==> src/rtl/xadc_scan_ctrl.sv <==
// XADC DRP read sequencer: round-robin over VAUX6/7/14/15, one read per eoc.
// Optional XADC_SCAN_AVG_EN turns each channel register into a 1/4-weight IIR.
module xadc_scan_ctrl #(
    parameter int         TIMEOUT_CYCLES = 64,
    parameter logic [6:0] ADDR_CH0       = 7'h16,
    parameter logic [6:0] ADDR_CH1       = 7'h17,
    parameter logic [6:0] ADDR_CH2       = 7'h1E,
    parameter logic [6:0] ADDR_CH3       = 7'h1F
) (
    input  logic        clk,
    input  logic        rst,
    input  logic        eoc,
    input  logic        drp_drdy,
    input  logic [15:0] drp_do,
    input  logic [1:0]  sel,
    output logic        drp_den,
    output logic [6:0]  drp_daddr,
    output logic [11:0] ch0_data,
    output logic [11:0] ch1_data,
    output logic [11:0] ch2_data,
    output logic [11:0] ch3_data,
    output logic [11:0] sel_data,
    output logic [3:0]  ch_valid,
    output logic        upd,
    output logic        timeout_err
);

    localparam int CW = $clog2(TIMEOUT_CYCLES + 1);

    typedef enum logic [1:0] {
        IDLE,
        REQ,
        WAIT,
        STORE
    } state_t;

    state_t         state;
    state_t         state_nx;
    logic [1:0]     slot;
    logic           pending;
    logic [CW-1:0]  cnt;
    logic [11:0]    ch_q [4];
    logic [11:0]    sample;
    logic [11:0]    new_val;
    logic [6:0]     slot_addr;
    logic           tmo_hit;
    logic           got_data;
    logic           unused_lsb;

    assign unused_lsb = ^drp_do[3:0];
    assign sample     = drp_do[15:4];
    assign tmo_hit    = (cnt == CW'(TIMEOUT_CYCLES - 1));
    assign got_data   = (state == WAIT) && drp_drdy;

    assign ch0_data = ch_q[0];
    assign ch1_data = ch_q[1];
    assign ch2_data = ch_q[2];
    assign ch3_data = ch_q[3];

    always_comb begin
        slot_addr = ADDR_CH0;
        unique case (slot)
            2'd0: slot_addr = ADDR_CH0;
            2'd1: slot_addr = ADDR_CH1;
            2'd2: slot_addr = ADDR_CH2;
            2'd3: slot_addr = ADDR_CH3;
        endcase
    end

`ifdef XADC_SCAN_AVG_EN
    logic signed [13:0] diff;
    logic signed [13:0] step;
    logic signed [13:0] acc;

    // ch += (sample - ch) >>> 2, first good sample of a slot loads as-is
    always_comb begin
        diff    = $signed({2'b00, sample}) - $signed({2'b00, ch_q[slot]});
        step    = diff >>> 2;
        acc     = $signed({2'b00, ch_q[slot]}) + step;
        new_val = ch_valid[slot] ? acc[11:0] : sample;
    end
`else
    always_comb begin
        new_val = sample;
    end
`endif

    always_comb begin
        state_nx = state;
        unique case (state)
            IDLE:    if (eoc || pending) state_nx = REQ;
            REQ:     state_nx = WAIT;
            WAIT: begin
                if (drp_drdy)     state_nx = STORE;
                else if (tmo_hit) state_nx = IDLE;
            end
            STORE:   state_nx = IDLE;
            default: state_nx = IDLE;
        endcase
    end

    always_ff @(posedge clk) begin
        if (rst) begin
            state       <= IDLE;
            slot        <= 2'd0;
            pending     <= 1'b0;
            cnt         <= '0;
            drp_den     <= 1'b0;
            drp_daddr   <= ADDR_CH0;
            upd         <= 1'b0;
            timeout_err <= 1'b0;
            ch_valid    <= 4'h0;
            sel_data    <= 12'h000;
            for (int i = 0; i < 4; i++) ch_q[i] <= 12'h000;
        end else begin
            state <= state_nx;

            // one-deep: eoc outside IDLE is remembered, extras collapse
            if (state == IDLE)
                pending <= 1'b0;
            else if (eoc)
                pending <= 1'b1;

            drp_den <= (state_nx == REQ);
            if (state_nx == REQ)
                drp_daddr <= slot_addr;

            if (state == REQ)
                cnt <= '0;
            else if (state == WAIT)
                cnt <= cnt + 1'b1;

            upd <= got_data;
            if (got_data) begin
                ch_q[slot]     <= new_val;
                ch_valid[slot] <= 1'b1;
            end

            if (state == WAIT && !drp_drdy && tmo_hit) begin
                timeout_err <= 1'b1;
                slot        <= slot + 2'd1;
            end
            if (state == STORE)
                slot <= slot + 2'd1;

            sel_data <= ch_q[sel];
        end
    end

endmodule

==> config.mk <==
export PLATFORM = asap7
export DESIGN_NAME = xadc_scan_ctrl
export DESIGN_NICKNAME = d
export VERILOG_FILES = /design/src/rtl/xadc_scan_ctrl.sv
export SDC_FILE = /design/constraint.sdc
export NUM_CORES = 1
export LEC_CHECK = 0
export BUFFER_PORTS_ARGS = -buffer_cell BUFx2_ASAP7_75t_R
export CAP_MARGIN = 15
export CORE_ASPECT_RATIO = 0.8
export CORE_MARGIN = 3
export CORE_UTILIZATION = 45
export CORNER = BC
export CTS_CLUSTER_DIAMETER = 40
export CTS_CLUSTER_SIZE = 16
export DETAILED_ROUTE_END_ITERATION = 6
export PLACE_DENSITY_LB_ADDON = 0.08
export SLEW_MARGIN = 10
export SYNTH_ARGS = -nofsm -noshare
export SYNTH_HDL_FRONTEND = slang
export SYNTH_SLANG_ARGS = --single-unit
==> constraint.sdc <==
# times in ps, capacitances in fF
create_clock -name clk -period 240 [get_ports clk]
set_input_delay 72 -clock clk [delete_from_list [all_inputs] [get_ports clk]]
set_output_delay 72 -clock clk [all_outputs]
set_load 1 [all_outputs]
==> results of run 1 <==
[worst paths after layout]
| kind | startpoint | end |
|---|---|---|
| max | state[1] | ch_q[1][1] |
| min | ch_valid[2] | ch_valid[2] |
| max reg2reg | state[1] | ch_q[1][1] |
| min reg2reg | ch_valid[2] | ch_valid[2] |
[kinds of logic (layout without fill, tap and decap cells)]
kind of cell | after synthesis | in the layout | share of synthesized area, %
other | 2 | 5 | 0.160
XOR/XNOR | 2 | 2 | 0.587
buffers and inverters | 119 | 195 | 12.4
AND/OR/NAND/NOR | 129 | 129 | 21.1
AO/OA/AOI/OAI | 116 | 116 | 22.5
flip-flops | 81 | 81 | 43.2
[power by group]
group	internal, W	switching (W)	total (W)
sequential	0.000532	0.0000136	0.000546
combinational	0.0000566	0.0000794	0.000136
clock	0.000169	0.000183	0.000351
total	0.000757	0.000276	0.00103
[layout make-up]
class	instances	area share, %
flip-flops and latches	81	37.5
repair buffers	97	11.8
tie cells	5	0.348
multi-input cells	247	38.4
clock inverters	3	0.394
inverters	82	5.75
clock buffers	13	2.50
well taps	70	3.24
[per-layer routing]
layer	vias to the layer above	global-route usage, %	part of all wire, %
M1	1609	-	-
M2	2087	13.4	42
M3	260	8.75	37
M4	57	4.39	15
M5	0	2.32	6.6
M6	0	0	0
M7	-	0	0
[synth_stat cells]
cell type	n	area (sq um)
AO32x1	6	0.700
BUFx5	1	0.117
AND4x1	6	0.612
AND3x1	32	2.80
XNOR2x2	2	0.321
BUFx2	30	2.19
OA21x2	28	2.86
DFFHQNx1	81	23.6
OR4x1	9	0.919
AO21x1	28	2.45
INVx2	2	0.117
AND2x2	4	0.350
BUFx6f	3	0.437
OR2x2	4	0.350
TIEHIx1	1	0.0437
NAND2x1	41	3.59
NOR2x1	27	2.36
OAI21x1	13	1.52
OA211x2	37	4.32
INVx1	80	3.50
BUFx12f	1	0.262
TIELOx1	1	0.0437
BUFx3	2	0.175
OR5x1	2	0.233
OR3x1	4	0.350
AOI21x1	4	0.467
[through the flow]
| stage | setup WS [ps] | instance area [sq um] |
|---|---|---|
| floorplan | 41.8 | 54.8 |
| global placement | 22.0 | 61.1 |
| detailed placement | 22.0 | 61.1 |
| CTS | 34.5 | 62.9 |
| global route | 25.1 | 62.9 |
| finish | 31.2 | 62.9 |
[sequential cells by signal (all words and copies together) (netlist names)]
signal	flops
ch_q	48
ch_valid	4
cnt	7
drp_daddr	2
drp_den	1
pending	1
sel_data	12
slot	2
state	2
timeout_err	1
upd	1
==> impl_metrics.py, run 1 <==
metrics = {
    "run_status": {
        "status": "complete, no violations",
    },
    "critical_path": {
        "critPathKind": "reg -> reg",
        "crit_chain": "INVx2 > AND2x2 > NAND2x1 > AO21x1",
        "cp_top_family": "simple AND/OR/NAND/NOR gates",
        "cp_max_fo": 26,
        "r2r_slack_ps": 31,
        "cpPeakStageDelay_ps": 61,
        "slowest_stage": "DFFHQNx1",
        "endpoint_kind": "register",
        "crit_cells": 4,
        "cp_data_required_time_ps": 279,
        "arrival_ps": 248,
        "path_buf_inv": 1,
        "reg2regPathDepth": 4,
        "start_kind": "register",
    },
    "finish": {
        "drive_gt1_share_pct": 36.0,
        "area_growth_pct": 15.0,
        "antenna_cells": 0,
        "layout_commonest_cell": "BUFx2",
        "layout.nets": 545,
        "multi_input_area_sq_um": 24.2,
        "register_area_sq_um": 23.6,
        "stdcell_count": 598,
        "final.fill_count": 658,
        "postLayoutCoreUtil_pct": 54.3,
        "layout_common_cells": "BUFx2, DFFHQNx1, INVx1",
    },
    "grt": {
        "track_usage_pct": 5.81,
        "grt_pass1_wl_microns": 2110,
        "grt_max_degree": 46,
        "grt_pass1_vias": 3552,
        "grt_overflow": 0,
    },
    "routing": {
        "drtPass1Iterations": 4,
        "wl_m4_microns": 212,
        "vias": 4013,
        "drc_errors": 0,
        "routedWlPerCell_microns": 2.40,
        "drt_iter0_drc": 80,
        "ant_nets": 0,
        "wl_m2_microns": 601,
        "via_per_inst": 6.71,
        "wirelength_microns": 1440,
        "wl_m3_microns": 529,
    },
    "sta": {
        "setup_viol": 0,
        "min_period_ps": 209,
        "whs_ps": 35.4,
        "hold_violations": 0,
        "relSlewSlack_pct": 72.8,
        "finalCritPeriodShare_pct": 87.0,
        "fmax_ghz": 4.79,
        "skew_ps": 2.85,
        "drv_slew": 0,
        "fin_setup_tns_ps": 0,
        "worst_pin_slew_ps": 87.1,
        "rsz0062_at_grt": "false",
    },
    "yosys": {
        "syn_inst": 449,
        "ys_seq_area_share_pct": 43.2,
        "ys_types": 26,
        "avgSynthCellArea_sq_um": 0.122,
        "synth_seq_cells": 81,
        "yosys_warnings": 1,
        "netlist_area_sq_um": 54.7,
    },
    "floorplanning": {
        "dieArea_sq_um": 291,
        "core_sq_um": 116,
        "io_pins": 96,
        "rows": 35,
        "dieWidth_microns": 18.3,
        "die_h_microns": 15.9,
        "start_util_pct": 47.2,
    },
    "clock_tree": {
        "cts_buffers": 9,
        "clock_sinks": 81,
        "clkLatencyLatePin_ps": 48,
        "post-cts-setup-buffers": 0,
        "cts_buffer_depth": 2,
        "cts_tree": "built",
        "clkTransAtPathRegs_ps": 18,
        "root_buffer": "BUFx4",
        "cts-resized-gates": 0,
        "ctsHoldBuffers": 0,
        "cts-htree-levels": 3,
    },
    "placement": {
        "dpl.hpwl_microns": 1100,
        "io_buffers": 86,
        "dp.cells": 582,
        "gp_congestion": 0.551,
    },
    "worst_hold_path": {
        "min_path_cells": 1,
        "hold_path.class": "reg -> reg",
    },
    "power_and_ir_drop": {
        "leakage_nw": 41.1,
        "ir_drop_uv": 4900,
        "power_w": 0.00103,
        "powerDensity_mw_per_mm2": 16400,
    },
    "flow_run": {
        "cap_violations": 0,
    },
}
Note: power is estimated with default switching activity, not from simulation.
==> inputs of run 2 (changes only) <==
Settings changed: ABC_AREA set to 1.
==> impl_metrics.py, run 2 <==
metrics = {
    "yosys": {
        "netlist_area_sq_um": 53.4,
        "ys.flop_type": "DFFHQNx1",
        "ys_seq_area_share_pct": 44.2,
        "synth_most_common_cell": "INVx1",
        "ys_types": 28,
        "yosys_warnings": 1,
        "syn_inst": 432,
        "synth_top_area_share_pct": 44.2,
        "ys_top_cells_by_area": "DFFHQNx1, OAI21x1, NAND2x1",
        "avgSynthCellArea_sq_um": 0.124,
        "async_flop_share_pct": 0,
        "synth_seq_cells": 81,
        "synth_top_area_cell": "DFFHQNx1",
        "synth_common_cells": "INVx1, DFFHQNx1, NAND2x1",
    },
    "placement": {
        "placedInstanceArea_sq_um": 60.3,
        "io_buffers": 86,
        "gp_congestion": 0.538,
        "dpl.hpwl_microns": 982,
    },
    "sta": {
        "fmax_ghz": 5.16,
        "worst_pin_slew_ps": 77.1,
        "min_period_ps": 194,
        "drv_slew": 0,
        "fin_setup_tns_ps": 0,
        "skew_ps": 2.70,
        "rsz0062_at_grt": "false",
        "relSlewSlack_pct": 75.9,
        "finalCritPeriodShare_pct": 80.7,
        "hold_violations": 0,
        "setup_viol": 0,
    },
    "finish": {
        "layout.nets": 539,
        "drive_gt1_share_pct": 25.3,
        "final.fill_count": 710,
        "postLayoutCoreUtil_pct": 53.9,
        "layout_commonest_cell": "INVx1",
        "reg.largest.list": "ch_q (48), sel_data (12), cnt (7)",
        "layout_common_cells": "INVx1, BUFx2, DFFHQNx1",
        "largest_register_ffs": 48,
        "largest_register": "ch_q",
        "antenna_cells": 0,
        "postLayoutCellArea_sq_um": 61.8,
        "area_growth_pct": 15.7,
    },
    "clock_tree": {
        "cts-htree-levels": 3,
        "clock_sinks": 81,
        "cts-resized-gates": 0,
        "cts_buffers": 9,
        "post-cts-setup-buffers": 0,
        "cts_tree": "built",
        "ctsHoldBuffers": 0,
        "clkLatencyLatePin_ps": 47,
        "cts_buffer_depth": 2,
        "root_buffer": "BUFx4",
        "clkTransAtPathRegs_ps": 18,
    },
    "grt": {
        "grt_pass1_wl_microns": 1900,
        "track_usage_pct": 5.44,
        "grt_pass1_vias": 3306,
        "grt_max_degree": 25,
        "grt_overflow": 0,
    },
    "critical_path": {
        "endpoint_kind": "register",
        "critPathKind": "reg -> reg",
        "crit_cells": 6,
        "cp_data_required_time_ps": 274,
        "reg2reg_to": "ch_q[3][3]",
        "cp_top_family": "compound AO/OA/AOI/OAI gates",
        "reg2reg_from": "state[0]",
        "crit_chain": "INVx3 > NOR2x2 > NAND2x2 > INVx1 > AO21x1 > OAI22x1",
        "slowest_stage": "DFFHQNx1",
        "cpPeakStageDelay_ps": 55,
        "reg2regPathDepth": 6,
        "cp_max_fo": 8,
        "crit_start": "state[0]",
        "path_buf_inv": 2,
        "endpoint": "ch_q[3][3]",
        "start_kind": "register",
        "r2r_slack_ps": 46,
        "arrival_ps": 228,
    },
    "routing": {
        "via_per_inst": 6.13,
        "wirelength_microns": 1280,
        "drtPass1Iterations": 3,
        "routedWlPerCell_microns": 2.15,
        "ant_nets": 0,
        "drt_iter0_drc": 22,
        "drc_errors": 0,
        "vias": 3631,
    },
    "worst_hold_path": {
        "min_path_cells": 1,
        "hold_path.class": "reg -> reg",
    },
    "power_and_ir_drop": {
        "ir_drop_uv": 4110,
        "powerDensity_mw_per_mm2": 15500,
        "leakage_nw": 36.4,
    },
    "floorplanning": {
        "rows": 35,
        "core_sq_um": 115,
        "dieWidth_microns": 18.2,
        "io_pins": 96,
        "dieArea_sq_um": 286,
        "die_h_microns": 15.7,
        "start_util_pct": 46.5,
    },
    "run_status": {
        "status": "complete, no violations",
    },
    "flow_run": {
        "cap_violations": 0,
    },
}
==> run 2: per-stage QoR <==
step / setup slack (ps) / hold slack (ps) / total power, W / instances
detailed placement: 35.1 / 35.4 / 0.000682 / 576
global route: 36.8 / 36.4 / 0.000990 / 592
global placement: 35.6 / 34.9 / 0.000682 / 576
floorplan: 50.4 / 34.1 / 0.000657 / 435
CTS: 45.9 / 35.6 / 0.000968 / 592
finish: 46.4 / 35.4 / 0.000961 / 592
==> run 2: routing by layer <==
layer | vias up | share of wire (%) | wire length [microns] | GRT usage (%)
M5 | 0 | 4.2 | 54 | 1.59
M2 | 1896 | 40 | 515 | 11.7
M6 | 0 | 0 | 0 | 0
M1 | 1496 | - | - | -
M4 | 48 | 15 | 192 | 4.37
M3 | 191 | 40 | 513 | 9.19
M7 | - | 0 | 0 | 0
==> run 2: worst min-delay path by stage <==
stage | startpoint | to
2_1_floorplan | ch_valid[0] | ch_valid[0]
3_3_place_gp | ch_valid[1] | ch_valid[1]
3_5_place_dp | ch_valid[1] | ch_valid[1]
4_1_cts | ch_valid[1] | ch_valid[1]
5_1_grt | ch_valid[1] | ch_valid[1]
6_report | ch_valid[1] | ch_valid[1]
==> run 2: kinds of logic (layout without fill, tap and decap cells) <==
family,after synthesis,after routing,synth area share [%]
AOI/OAI and AO/OA,136,136,27.2
xor gates and xnor gates,1,1,0.300
buffers and inverters,125,212,12.6
DFF,81,81,44.2
other,2,5,0.164
and+or+nand+nor,87,87,15.5
==> run 2: area by class of cell <==
class,count,area [sq um],share of cell area [%]
multi-input combinational,224,23.0,37.2
timing repair buffer,94,6.97,11.3
sequential,81,23.6,38.2
inverter,102,4.49,7.26
clock inverter,2,0.146,0.236
clock buffer,14,1.37,2.22
tie,5,0.219,0.354
tap,70,2.04,3.30
==> run 2: where the power goes <==
| part | leakage, nW | total (W) | switching, W | internal, W |
|---|---|---|---|---|
| Clock | 1.09 | 0.000300 | 0.000170 | 0.000130 |
| Combinational | 22.0 | 0.000123 | 0.0000769 | 0.0000460 |
| Sequential | 13.3 | 0.000538 | 0.0000102 | 0.000528 |
| Total | 36.4 | 0.000961 | 0.000257 | 0.000704 |
